**config.mk**
```make
export PLATFORM = asap7
export DESIGN_NAME = sender_arbiter
export DESIGN_NICKNAME = d
export VERILOG_FILES = /design/src/rtl/sender_arbiter.sv
export SDC_FILE = /design/constraint.sdc
export NUM_CORES = 1
export LEC_CHECK = 0
export BUFFER_PORTS_ARGS = -buffer_cell BUFx2_ASAP7_75t_R
export CAP_MARGIN = 20
export CORE_MARGIN = 1.5
export CORE_UTILIZATION = 50
export CORNER = BC
export CTS_CLUSTER_DIAMETER = 25
export DETAILED_ROUTE_END_ITERATION = 10
export HOLD_SLACK_MARGIN = 3.0
export MAX_ROUTING_LAYER = M5
export PLACE_DENSITY_LB_ADDON = 0.1
export SYNTH_ARGS = -nofsm -noshare
export SYNTH_HDL_FRONTEND = slang
export SYNTH_SLANG_ARGS = --single-unit
```
**constraint.sdc**
```tcl
# times in ps, capacitances in fF
create_clock -name clk -period 422 [get_ports clk]
set_clock_uncertainty 15 [all_clocks]
set_input_delay 21.1 -clock clk [delete_from_list [all_inputs] [get_ports clk]]
set_output_delay 21.1 -clock clk [all_outputs]
set_load 10 [all_outputs]
```
**src/rtl/sender_arbiter.sv**
```systemverilog
// Three-way arbiter in front of the single 40-bit serial frame sender: accepts one frame,
// holds it on out_data for VALID_CYCLES, then waits HOLDOFF cycles. Macro SENDER_ARBITER_ROUND_ROBIN_EN.
module sender_arbiter #(
  parameter int DATA_WIDTH   = 40,
  parameter int VALID_CYCLES = 2,
  parameter int HOLDOFF      = 64
) (
  input  logic                  clk,
  input  logic                  n_reset,
  input  logic [DATA_WIDTH-1:0] req0_data,
  input  logic                  req0_valid,
  output logic                  req0_ready,
  input  logic [DATA_WIDTH-1:0] req1_data,
  input  logic                  req1_valid,
  output logic                  req1_ready,
  input  logic [DATA_WIDTH-1:0] req2_data,
  input  logic                  req2_valid,
  output logic                  req2_ready,
  output logic [DATA_WIDTH-1:0] out_data,
  output logic                  out_valid,
  output logic                  busy,
  output logic [1:0]            last_grant,
  output logic [1:0]            state_dbg
);

  // Handshake: a requester transfers at a clk edge where reqN_valid & reqN_ready are both high;
  // it must hold data and valid until then, and ready is only ever high in IDLE.

  localparam logic [1:0] ST_IDLE  = 2'd0;
  localparam logic [1:0] ST_ISSUE = 2'd1;
  localparam logic [1:0] ST_HOLD  = 2'd2;

  localparam int MAX_CNT = (VALID_CYCLES > HOLDOFF) ? VALID_CYCLES : HOLDOFF;
  localparam int CW      = $clog2(MAX_CNT + 1);
  localparam logic [CW-1:0] VC_LAST = CW'(VALID_CYCLES - 1);
  localparam logic [CW-1:0] HO_LAST = CW'((HOLDOFF > 0) ? HOLDOFF - 1 : 0);

`ifdef SENDER_ARBITER_ROUND_ROBIN_EN
  localparam logic [1:0] LAST_GRANT_RST = 2'd2;
`else
  localparam logic [1:0] LAST_GRANT_RST = 2'd0;
`endif

  logic [1:0]            state_q, state_d;
  logic [CW-1:0]         cnt_q, cnt_d;
  logic [DATA_WIDTH-1:0] out_data_q, out_data_d;
  logic [1:0]            last_grant_q, last_grant_d;

  logic [2:0]            v;
  logic                  gnt_any;
  logic [1:0]            gnt_idx;
  logic [DATA_WIDTH-1:0] gnt_data;

  assign v       = {req2_valid, req1_valid, req0_valid};
  assign gnt_any = |v;

  always_comb begin
    gnt_idx = 2'd0;
`ifdef SENDER_ARBITER_ROUND_ROBIN_EN
    // Search begins just after the previous winner and wraps modulo 3.
    case (last_grant_q)
      2'd0:    if (v[1]) gnt_idx = 2'd1; else if (v[2]) gnt_idx = 2'd2; else gnt_idx = 2'd0;
      2'd1:    if (v[2]) gnt_idx = 2'd2; else if (v[0]) gnt_idx = 2'd0; else gnt_idx = 2'd1;
      default: if (v[0]) gnt_idx = 2'd0; else if (v[1]) gnt_idx = 2'd1; else gnt_idx = 2'd2;
    endcase
`else
    if (v[0])      gnt_idx = 2'd0;
    else if (v[1]) gnt_idx = 2'd1;
    else           gnt_idx = 2'd2;
`endif
  end

  always_comb begin
    case (gnt_idx)
      2'd0:    gnt_data = req0_data;
      2'd1:    gnt_data = req1_data;
      default: gnt_data = req2_data;
    endcase
  end

  logic grant_open;
  // Gated by n_reset so no requester sees ready while reset is held.
  assign grant_open = n_reset & (state_q == ST_IDLE) & gnt_any;
  assign req0_ready = grant_open & (gnt_idx == 2'd0);
  assign req1_ready = grant_open & (gnt_idx == 2'd1);
  assign req2_ready = grant_open & (gnt_idx == 2'd2);

  always_comb begin
    state_d      = state_q;
    cnt_d        = cnt_q;
    out_data_d   = out_data_q;
    last_grant_d = last_grant_q;
    case (state_q)
      ST_IDLE: begin
        if (gnt_any) begin
          out_data_d   = gnt_data;
          last_grant_d = gnt_idx;
          cnt_d        = '0;
          state_d      = ST_ISSUE;
        end
      end
      ST_ISSUE: begin
        if (cnt_q == VC_LAST) begin
          cnt_d   = '0;
          // With no hold-off the next grant can follow immediately.
          state_d = (HOLDOFF == 0) ? ST_IDLE : ST_HOLD;
        end else begin
          cnt_d = cnt_q + CW'(1);
        end
      end
      ST_HOLD: begin
        if (cnt_q == HO_LAST) begin
          cnt_d   = '0;
          state_d = ST_IDLE;
        end else begin
          cnt_d = cnt_q + CW'(1);
        end
      end
      default: begin
        cnt_d   = '0;
        state_d = ST_IDLE;
      end
    endcase
  end

  always_ff @(posedge clk or negedge n_reset) begin
    if (!n_reset) begin
      state_q      <= ST_IDLE;
      cnt_q        <= '0;
      out_data_q   <= '0;
      last_grant_q <= LAST_GRANT_RST;
    end else begin
      state_q      <= state_d;
      cnt_q        <= cnt_d;
      out_data_q   <= out_data_d;
      last_grant_q <= last_grant_d;
    end
  end

  assign out_data   = out_data_q;
  assign out_valid  = (state_q == ST_ISSUE);
  assign busy       = (state_q != ST_IDLE);
  assign last_grant = last_grant_q;
  assign state_dbg  = state_q;

endmodule

```
**asap7_excerpts/config.mk**
```make
# From asap7/config.mk (excerpt)
# The design's config.mk overrides what is set with ?=.
export DONT_USE_CELLS          = *x1p*_ASAP7* *xp*_ASAP7*
export DONT_USE_CELLS          += SDF* ICG*
export IO_PLACER_H             ?= M4
export IO_PLACER_V             ?= M5
export MIN_ROUTING_LAYER       ?= M2
export MIN_CLK_ROUTING_LAYER   ?= M4
export MAX_ROUTING_LAYER       ?= M7
```
**asap7_excerpts/tech.lef**
```lef
# From asap7/lef/asap7_tech_1x_201209.lef (excerpt)
LAYER M2
  TYPE ROUTING ;
  DIRECTION HORIZONTAL ;
  WIDTH 0.018 ;
  PITCH 0.045 0.036 ;
END M2
LAYER M3
  TYPE ROUTING ;
  DIRECTION VERTICAL ;
  PITCH 0.036 ;
  WIDTH 0.018 ;
END M3
LAYER M4
  TYPE ROUTING ;
  DIRECTION HORIZONTAL ;
  PITCH 0.048 ;
  WIDTH 0.024 ;
END M4
LAYER M5
  TYPE ROUTING ;
  DIRECTION VERTICAL ;
  PITCH 0.048 ;
  WIDTH 0.024 ;
END M5
LAYER M6
  TYPE ROUTING ;
  DIRECTION HORIZONTAL ;
  PITCH 0.064 ;
  WIDTH 0.032 ;
END M6
LAYER M7
  TYPE ROUTING ;
  DIRECTION VERTICAL ;
  PITCH 0.064 ;
  WIDTH 0.032 ;
  TYPE ROUTING ;
  DIRECTION VERTICAL ;
END M7
# From asap7/lef/asap7sc7p5t_28_R_1x_220121a.lef (excerpt)
SITE asap7sc7p5t
  CLASS CORE ;
  SIZE 0.054 BY 0.270 ;
END asap7sc7p5t
```
**asap7_excerpts/setRC.tcl**
```tcl
# From asap7/setRC.tcl (excerpt)
# Resistance in kohm and capacitance in fF, per um of wire. Final timing uses extracted values instead.
set_layer_rc -layer M2 -resistance 4.62311E-02 -capacitance 1.84542E-01
set_layer_rc -layer M3 -resistance 3.63251E-02 -capacitance 1.53955E-01
set_layer_rc -layer M4 -resistance 2.03083E-02 -capacitance 1.89434E-01
set_layer_rc -layer M5 -resistance 1.93005E-02 -capacitance 1.71593E-01
set_layer_rc -layer M6 -resistance 1.18619E-02 -capacitance 1.76146E-01
set_layer_rc -layer M7 -resistance 1.25311E-02 -capacitance 1.47030E-01
set_wire_rc -signal -resistance 3.23151E-02 -capacitance 1.73323E-01
set_wire_rc -clock -resistance 5.13971E-02 -capacitance 1.44549E-01
```
**asap7_excerpts/cells.lib**
```liberty
/* An excerpt, not the whole library; the values are those that the flow read. It holds, for a
   selection of cell families, the type with the most total area after synthesis. It also covers
   part of the worst setup path after layout. Some of that path's arcs have their delay table, in
   full. All files have the units and conditions of the first. Other cells, attributes and tables
   are omitted. */
/* asap7/lib/NLDM/asap7sc7p5t_AO_RVT_FF_nldm_211120.lib.gz */
library (asap7sc7p5t_AO_RVT_FF_nldm_211120) {
  delay_model : table_lookup;
  capacitive_load_unit (1,ff);
  leakage_power_unit : "1pW";
  time_unit : "1ps";
  voltage_unit : "1V";
  nom_temperature : 0;
  nom_voltage : 0.77;
  operating_conditions (PVT_0P77V_0C) {
    process : 1;
    temperature : 0;
    voltage : 0.77;
  }
  cell (AO21x1_ASAP7_75t_R) {
    area : 0.08748;
    leakage_power () {
      value : 82.0151;
    }
    pin (Y) {
      direction : output;
      function : "(A1 * A2) + (B)";
    }
    pin (A1) {
      direction : input;
      capacitance : 0.620008;
    }
    pin (A2) {
      direction : input;
      capacitance : 0.634173;
    }
    pin (B) {
      direction : input;
      capacitance : 0.634463;
    }
  }
}
/* asap7/lib/NLDM/asap7sc7p5t_INVBUF_RVT_FF_nldm_220122.lib.gz */
library (asap7sc7p5t_INVBUF_RVT_FF_nldm_211120) {
  lu_table_template (delay_template_7x7_x1) {
    variable_1 : input_net_transition;
    variable_2 : total_output_net_capacitance;
  }
  cell (BUFx2_ASAP7_75t_R) {
    area : 0.0729;
    pin (Y) {
      direction : output;
      function : "A";
      timing () {
        related_pin : "A";
        timing_sense : positive_unate;
        timing_type : combinational;
        cell_rise (delay_template_7x7_x1) {
          index_1 ("5, 10, 20, 40, 80, 160, 320");
          index_2 ("1.44, 2.88, 5.76, 11.52, 23.04, 46.08, 92.16");
          values ( \
            "12.833, 15.1458, 19.2469, 27.0069, 42.2618, 72.6543, 133.354", \
            "14.375, 16.6819, 20.7855, 28.5441, 43.7948, 74.1835, 134.892", \
            "17.1077, 19.4002, 23.4934, 31.2509, 46.5124, 76.8973, 137.61", \
            "20.8177, 23.184, 27.2907, 35.1222, 50.3904, 80.7705, 141.482", \
            "25.6039, 28.1015, 32.3042, 40.0777, 55.4388, 85.8452, 146.558", \
            "31.6728, 34.398, 38.8072, 46.5747, 61.8341, 92.0182, 152.527", \
            "38.4882, 41.6179, 46.4592, 54.3858, 69.8277, 100.137, 160.306" \
          );
        }
      }
    }
    pin (A) {
      direction : input;
      capacitance : 0.577042;
    }
  }
}
/* asap7/lib/NLDM/asap7sc7p5t_OA_RVT_FF_nldm_211120.lib.gz */
library (asap7sc7p5t_OA_RVT_FF_nldm_211120) {
  cell (OA211x2_ASAP7_75t_R) {
    area : 0.11664;
    leakage_power () {
      value : 109.87;
    }
    pin (Y) {
      direction : output;
      function : "(A1 * B * C) + (A2 * B * C)";
    }
    pin (A1) {
      direction : input;
      capacitance : 0.541166;
    }
    pin (A2) {
      direction : input;
      capacitance : 0.570419;
    }
    pin (B) {
      direction : input;
      capacitance : 0.437017;
    }
    pin (C) {
      direction : input;
      capacitance : 0.447261;
    }
  }
}
/* asap7/lib/NLDM/asap7sc7p5t_SIMPLE_RVT_FF_nldm_211120.lib.gz */
library (asap7sc7p5t_SIMPLE_RVT_FF_nldm_250407) {
  lu_table_template (delay_template_7x7) {
    variable_1 : input_net_transition;
    variable_2 : total_output_net_capacitance;
  }
  cell (AND2x2_ASAP7_75t_R) {
    area : 0.08748;
    cell_leakage_power : 91.3895;
    leakage_power () {
      value : 91.3895;
    }
    pin (Y) {
      direction : output;
      function : "(A * B)";
    }
    pin (A) {
      direction : input;
      capacitance : 0.565527;
    }
    pin (B) {
      direction : input;
      capacitance : 0.577011;
    }
  }
  cell (AND3x1_ASAP7_75t_R) {
    area : 0.08748;
    pin (Y) {
      direction : output;
      function : "(A * B * C)";
      timing () {
        related_pin : "C";
        timing_sense : positive_unate;
        timing_type : combinational;
        cell_rise (delay_template_7x7) {
          index_1 ("5, 10, 20, 40, 80, 160, 320");
          index_2 ("0.72, 1.44, 2.88, 5.76, 11.52, 23.04, 46.08");
          values ( \
            "17.1344, 19.7394, 24.1915, 32.1907, 47.435, 77.6336, 137.918", \
            "17.804, 20.4043, 24.8589, 32.8505, 48.1122, 78.3154, 138.603", \
            "19.0026, 21.6116, 26.0782, 34.0846, 49.3432, 79.5548, 139.834", \
            "20.7297, 23.4116, 27.9541, 36.0842, 51.4143, 81.6178, 141.896", \
            "23.4045, 26.1564, 30.7353, 38.9204, 54.353, 84.6764, 144.965", \
            "27.0181, 29.9648, 34.7576, 43.1155, 58.604, 88.9535, 149.403", \
            "31.4445, 34.7351, 39.9432, 48.6956, 64.5387, 95.1238, 155.654" \
          );
        }
      }
    }
    pin (A) {
      direction : input;
      capacitance : 0.653322;
    }
    pin (B) {
      direction : input;
      capacitance : 0.612447;
    }
    pin (C) {
      direction : input;
      capacitance : 0.645417;
    }
  }
  cell (OR2x2_ASAP7_75t_R) {
    area : 0.08748;
    cell_leakage_power : 106.799;
    leakage_power () {
      value : 106.799;
    }
    pin (Y) {
      direction : output;
      function : "(A) + (B)";
    }
    pin (A) {
      direction : input;
      capacitance : 0.574119;
    }
    pin (B) {
      direction : input;
      capacitance : 0.572042;
    }
  }
}
/* asap7/lib/NLDM/asap7sc7p5t_SEQ_RVT_FF_nldm_220123.lib */
library (asap7sc7p5t_SEQ_RVT_FF_nldm_220123) {
  cell (DFFASRHQNx1_ASAP7_75t_R) {
    area : 0.37908;
    leakage_power () {
      value : 190.671;
    }
    pin (QN) {
      direction : output;
      function : "IQN";
    }
    pin (CLK) {
      direction : input;
      capacitance : 0.503152;
    }
    pin (D) {
      direction : input;
      capacitance : 0.623429;
    }
    pin (RESETN) {
      direction : input;
      capacitance : 0.802909;
    }
    pin (SETN) {
      direction : input;
      capacitance : 1.16446;
    }
    ff (IQN,IQNN) {
      clear : "!SETN";
      clocked_on : "CLK";
      next_state : "!D";
      preset : "!RESETN";
    }
  }
}
```
-- Word level (Yosys, flattened, before mapping)
Cells that the tools add are included.
W data, S select, Z words.
- bits of input ports: 125
- flip-flop bits (word level): 51
- output and inout port bits: 49
- word-level logic and storage cells: 36
- reductions and logical operators: 6
- bitwise logic cells: 5
- multiplexer cells: 11
- add/sub/neg operators: 1
- equality and inequality tests: 9
- operator list (cell ; count):
    $pmux W40 S2 ; 1
    $mux W7 ; 3
    $pmux W7 S3 ; 1
    $mux W2 ; 5
    $add A7 B1 Y7 const B ; 1
    $eq A7 B1 Y1 const B ; 1
    $eq A7 B6 Y1 const B ; 1
    $pmux W2 S3 ; 1
    $and A1 B1 Y1 ; 5
    $eq A2 B1 Y1 const B ; 2
    $eq A2 B2 Y1 const B ; 2
    $logic_not A2 Y1 ; 2
    $ne A2 B2 Y1 const B ; 2
    $reduce_and A3 Y1 ; 1
    $reduce_or A3 Y1 ; 1
    $ne A2 B1 Y1 const B ; 1
    $reduce_and A2 Y1 ; 1
    $reduce_bool A2 Y1 ; 1

-- Longest topological paths before layout
- depth after elaboration: 4
- gate-level depth with buffers: 7
- gate-level depth less buffers: 5

-- Worst setup path after synthesis
OpenSTA, ideal clock, no wires.
- path kind: register to output
- start: reg state_q[1] (netlist: state_dbg[1])
- end: out req0_ready
- arrival time: 171.6 ps
- cell stages (with the launch flop): 5
- data required time: 385.9 ps
- path slack: 214.3 ps
- buffers on the path: 1
- cell sequence: DFFASRHQNx1 NAND2x2 AOI21x1 BUFx4f AND3x1
- cells in the longest elaborated chain, start to end: 4
- RTL lines (item ; line ; RTL):
    start, declared ; 44 ; logic [1:0] state_q, state_d;
    start signal, assigned ; 133 ; state_q <= state_d;
    $logic_not A2 Y1 ; 83 ; assign grant_open = n_reset & (state_q == ST_IDLE) & gnt_any;
    $and A1 B1 Y1 (2 in a row) ; 83 ;
    $and A1 B1 Y1 ; 84 ; assign req0_ready = grant_open & (gnt_idx == 2'd0);
    end, declared ; 12 ; output logic req0_ready,
No other way between the ends.

-- Worst setup path after layout
- start: reg state_q[0] (netlist: state_dbg[0])
- end: out req0_ready
Same word-level chain as after synthesis.

-- Cells and area after synthesis, for the excerpt's cell types
- instances and area (cell ; count ; total area (µm²)):
    DFFASRHQNx1 ; 51 ; 19.333
    AO21x1 ; 49 ; 4.287
    OA211x2 ; 34 ; 3.966
    AND2x2 ; 39 ; 3.412
    OR2x2 ; 35 ; 3.062
    BUFx2 ; 10 ; 0.729
    AND3x1 ; 2 ; 0.175
    other types (21) ; 142 ; 12.087
    total ; 362 ; 47.050

-- Worst setup path after layout, arc by arc
Loads are pin plus wire capacitance. Wire resistance can move a delay away from a plain table lookup.
- path kind: register to output
- clock arrival at the launching flip-flop: 41.6 ps
- arcs (cell ; arc ; edges ; input wire delay (ps) ; input transition (ps) ; fanout ; load (fF) ; arc delay (ps) ; output arrival (ps)):
    DFFASRHQNx1 ; CLK->QN ; rise->rise ; 0.0 ; 32.9 ; 8 ; 8.39 ; 69.5 ; 111.1
    NAND2x2 ; B->Y ; rise->fall ; 1.2 ; 61.5 ; 3 ; 2.96 ; 13.8 ; 126.2
    AOI21x1 ; B->Y ; fall->rise ; 0.2 ; 19.6 ; 15 ; 11.30 ; 38.8 ; 165.2
    AND3x1 ; C->Y ; rise->rise ; 0.8 ; 74.9 ; 1 ; 0.61 ; 22.6 ; 188.6
    BUFx2 ; A->Y ; rise->rise ; 0.0 ; 11.4 ; 1 ; 10.27 ; 26.7 ; 215.3
- arrival time: 216.3 ps
- data required time: 385.9 ps
- path slack: 169.6 ps

==> impl_summary.txt <==
----------------------------------------------------
[Status]
  Status ... finished, violations left
  Violated checks ... negative hold slack

[Cells and area]
  Share of layout cells above drive strength 1 ... 62.52%
  Multi-input logic area ... 22.98 um^2
  ANT cells ... 0
  Area taken by flip-flops and latches ... 19.33 um^2
  Synth-to-Final Area Change ... 41.96%
  Utilization after layout ... 73.12%
  Post-route cell area ... 66.79 um^2
  # nets final ... 751
  Fill cell count ... 497

[Synthesis]
  Asr flop ratio synth ... 100.0%
  Register bit total from synthesis ... 51
  Number of unique standard cell types used by synthesis ... 28
  Cell with the most instances after synthesis ... DFFASRHQNx1
  List of most frequent post-synthesis cells ... 51 x DFFASRHQNx1, 50 x INVx1, 49 x AO21x1
  Share of Yosys cell area claimed by the top area cell type ... 41.09%
  Cells after Synth ... 362
  Synth warnings ... 1
  Post-Synthesis Cell Area ... 47.05 um^2
  Post-synthesis cell type with the largest combined area ... DFFASRHQNx1
  Post-Synthesis Mean Instance Area ... 0.1300 um^2
  Prevailing post-synth register cell ... DFFASRHQNx1
  Sequential area share after synthesis ... 41.09%
  Largest cells by area after synthesis ... DFFASRHQNx1 41%, AO21x1 9.1%, OA211x2 8.4%, AND2x2 7.3%, AO21x2 6.9%

[Worst setup path]
  Arrival time of the worst setup path ... 216 ps
  Top fanout value on the critical path ... 15
  Critical path launch point type ... flip-flop
  Cells along the critical path ... NAND2x2 -> AOI21x1 -> AND3x1 -> BUFx2
  Type of destination of the critical path ... output port
  Cell with the largest stage delay on the worst path ... DFFASRHQNx1
  Required time of the critical path ... 386 ps
  Setup CP Type ... flip-flop to output port
  Delay of the slowest critical-path stage ... 70 ps

[STA]
  Maximum operating frequency ... 3.962 GHz
  Transition time at the pin with the least slew margin ... 197.1 ps
  Final worst-path cycle share ... 59.81%
  Least setup slack across all paths after layout ... 169.6 ps
  Number of setup violations in the final report ... 0
  Worst Hold Margin ... -5.167 ps
  Unrepaired setup endpoints after global routing ... no
  Shortest clock period the worst path allows after layout ... 252.4 ps
  Total negative setup slack ... 0 ps
  Hold Fails Final Rpt ... 2
  Remaining max-slew budget at the tightest pin ... 38.42%
  Final Max Tran Viols ... 0

[Drt]
  Routed Wire Length ... 1.287 mm
  Initial detailed-routing violation count ... 132
  Total routed wire length on the M2 layer ... 456 um
  Routed length on M4 ... 171 um
  Residual DRC ... 0
  Highest metal layer with signal wires ... M5
  Detail Route M3 WL ... 572 um
  Average wire per cell in the routed design ... 1.846 um
  Number of vias per cell ... 6.261
  Count of vias placed by the detailed router ... 4364
  Detailed-routing iteration count for the pre-antenna-repair pass ... 4
  Number of nets still failing antenna checks after routing ... 0

[Clock network]
  Cell chosen for the clock root ... BUFx2
  Clock latency on the worst-skew pair ... 42 ps
  Post-CTS Resized ... 0
  CTS Hold Buffers Added ... 53
  TritonCTS sink count ... 51
  CTS H-Tree Depth ... 2
  Maximum buffer depth of the clock tree ... 2
  Number of buffers created by CTS ... 5
  Clk pin slew, worst setup/hold paths ... 33 ps
  Post-CTS Setup Bufs ... 0
  Clock tree from TritonCTS ... done

[Power and ir drop]
  Clk pwr share ... 22.9%
  Peak ir drop on the vdd network ... 0.002194 V
  Leakage power summed over all cells ... 38.25 nW
  Combinational group share of total power ... 39.9%
  Fraction of power spent switching nets ... 36.75%
  Internal Pwr Total ... 281.1 uW
  PwrDens ... 6656 mW/mm^2
  Net switching power of the design ... 163.4 uW
  Sequential Power Share ... 37.2%
  Total power consumption of the routed design ... 444.6 uW

[Floorplanning]
  Initial Utilization ... 51.51%
  Die height ... 12.70 um
  Core Rows ... 35
  Width of the chip ... 12.70 um
  Core area ... 91.34 um^2
  Total I/O pin count ... 174
  Area of the die ... 161.3 um^2

[Global routing]
  Total global routing track utilization ... 12.06%
  Maximum number of pins on one net before global-route repair ... 55
  Global-route wire length before repair ... 1.995 mm
  Total congestion overflow after global routing ... 0
  Number of global-route vias before repair ... 4245

[Place]
  Port Buf Inserts ... 173
  Cell Area, Placed ... 61.79 um^2
  Detailed Place HPWL ... 974.1 um
  Routability-driven placement congestion ratio ... 0.5753
  Placement-stage worst setup slack ... 155.5 ps

[Min path]
  Worst min-delay path category ... input port to asynchronous set/reset pin

[Job]
  Max cap viols ... 0

----------------------------------------------------
metal layers:
metal	GRT usage (%)	vias to the layer above
M7	-	-
M6	-	0
M5	4.124	0
M4	3.841	83
M3	17.17	352
M2	20.55	2237
M1	-	1692
per-stage QoR:
| stage | std cells | hold WS, ps |
|---|---|---|
| 3_3_place_gp | 631 | 28.68 |
| 5_1_grt | 697 | 3.026 |
| 6_report | 697 | -5.167 |
| 3_5_place_dp | 632 | 29.65 |
| 4_1_cts | 693 | 4.715 |
| 2_1_floorplan | 412 | -10.80 |
layout make-up:
type | count | area share [%]
repair buffers | 232 | 25.58
clock buffers | 7 | 1.157
flip-flops and latches | 51 | 28.95
clock inverters | 1 | 0.1091
multi-input cells | 234 | 34.40
well taps | 70 | 3.056
inverters | 51 | 3.405
tie cells | 51 | 3.340
sequential cells by signal, indices dropped and copies added (netlist names):
signal and flops:
last_grant 2, cnt_q 7, state_dbg 2, out_data 40
power by group through the flow:
| stage | Clock (mW) | Sequential, mW | Combinational (mW) |
|---|---|---|---|
| after floorplan | 0 | 0.169 | 0.118 |
| after global placement | 0 | 0.169 | 0.165 |
| after detailed placement | 0 | 0.170 | 0.166 |
| after CTS | 0.103 | 0.165 | 0.177 |
| after global routing | 0.108 | 0.166 | 0.183 |
| final | 0.102 | 0.165 | 0.177 |
final timing paths:
kind / slack, ps / start / cells past startpoint / endpoint
max: 170 / state_dbg[0]$_DFFE_PN0P_ / 4 / req0_ready
min: -5 / n_reset / 2 / out_data[35]$_DFFE_PN0P_
max reg2reg: 172 / state_dbg[0]$_DFFE_PN0P_ / 6 / out_data[22]$_DFFE_PN0P_
min reg2reg: 31 / cnt_q[2]$_DFFE_PN0P_ / 1 / cnt_q[2]$_DFFE_PN0P_
max in group asynchronous: 347 / n_reset / 2 / out_data[29]$_DFFE_PN0P_
min in group clk: 6 / req0_data[19] / 4 / out_data[19]$_DFFE_PN0P_
worst max-delay path, delay by kind of cell (launching register included):
| kind | cells | cell delay, ps |
|---|---|---|
| flops | 1 | 70 |
| compound gates | 1 | 39 |
| simple gates | 2 | 36 |
| buf+inv | 1 | 27 |
kinds of logic after synthesis:
group	after synthesis	share of synthesized area (%)
other	1	0.09297
XOR/XNOR	1	0.3409
AND/OR/NAND/NOR	94	17.88
AO/OA/AOI/OAI	139	30.62
flip-flops	51	41.09
buffers and inverters	76	9.978
layout by cell type, fill, tap and decap left out:
cell type    count
AOI21x1          5
INVx1           50
OAI21x1          2
AO221x1          6
BUFx12           2
BUFx3            1
NAND2x2          1
INVx4            1
AND4x1           4
BUFx8            1
AO32x1           2
OR2x2           35
AND2x2          39
NAND2x1          4
DFFASRHQNx1     51
NOR2x1           2
AOI22x1          1
TIEHIx1         51
AND3x1           2
AO21x2          32
NOR2x2           1
AO21x1          49
OA211x2         34
BUFx2          235
INVx3            1
XOR2x2           1
OR3x1            5
OA21x2           8
OR4x1            1
Power figures use the tool's default switching activity.
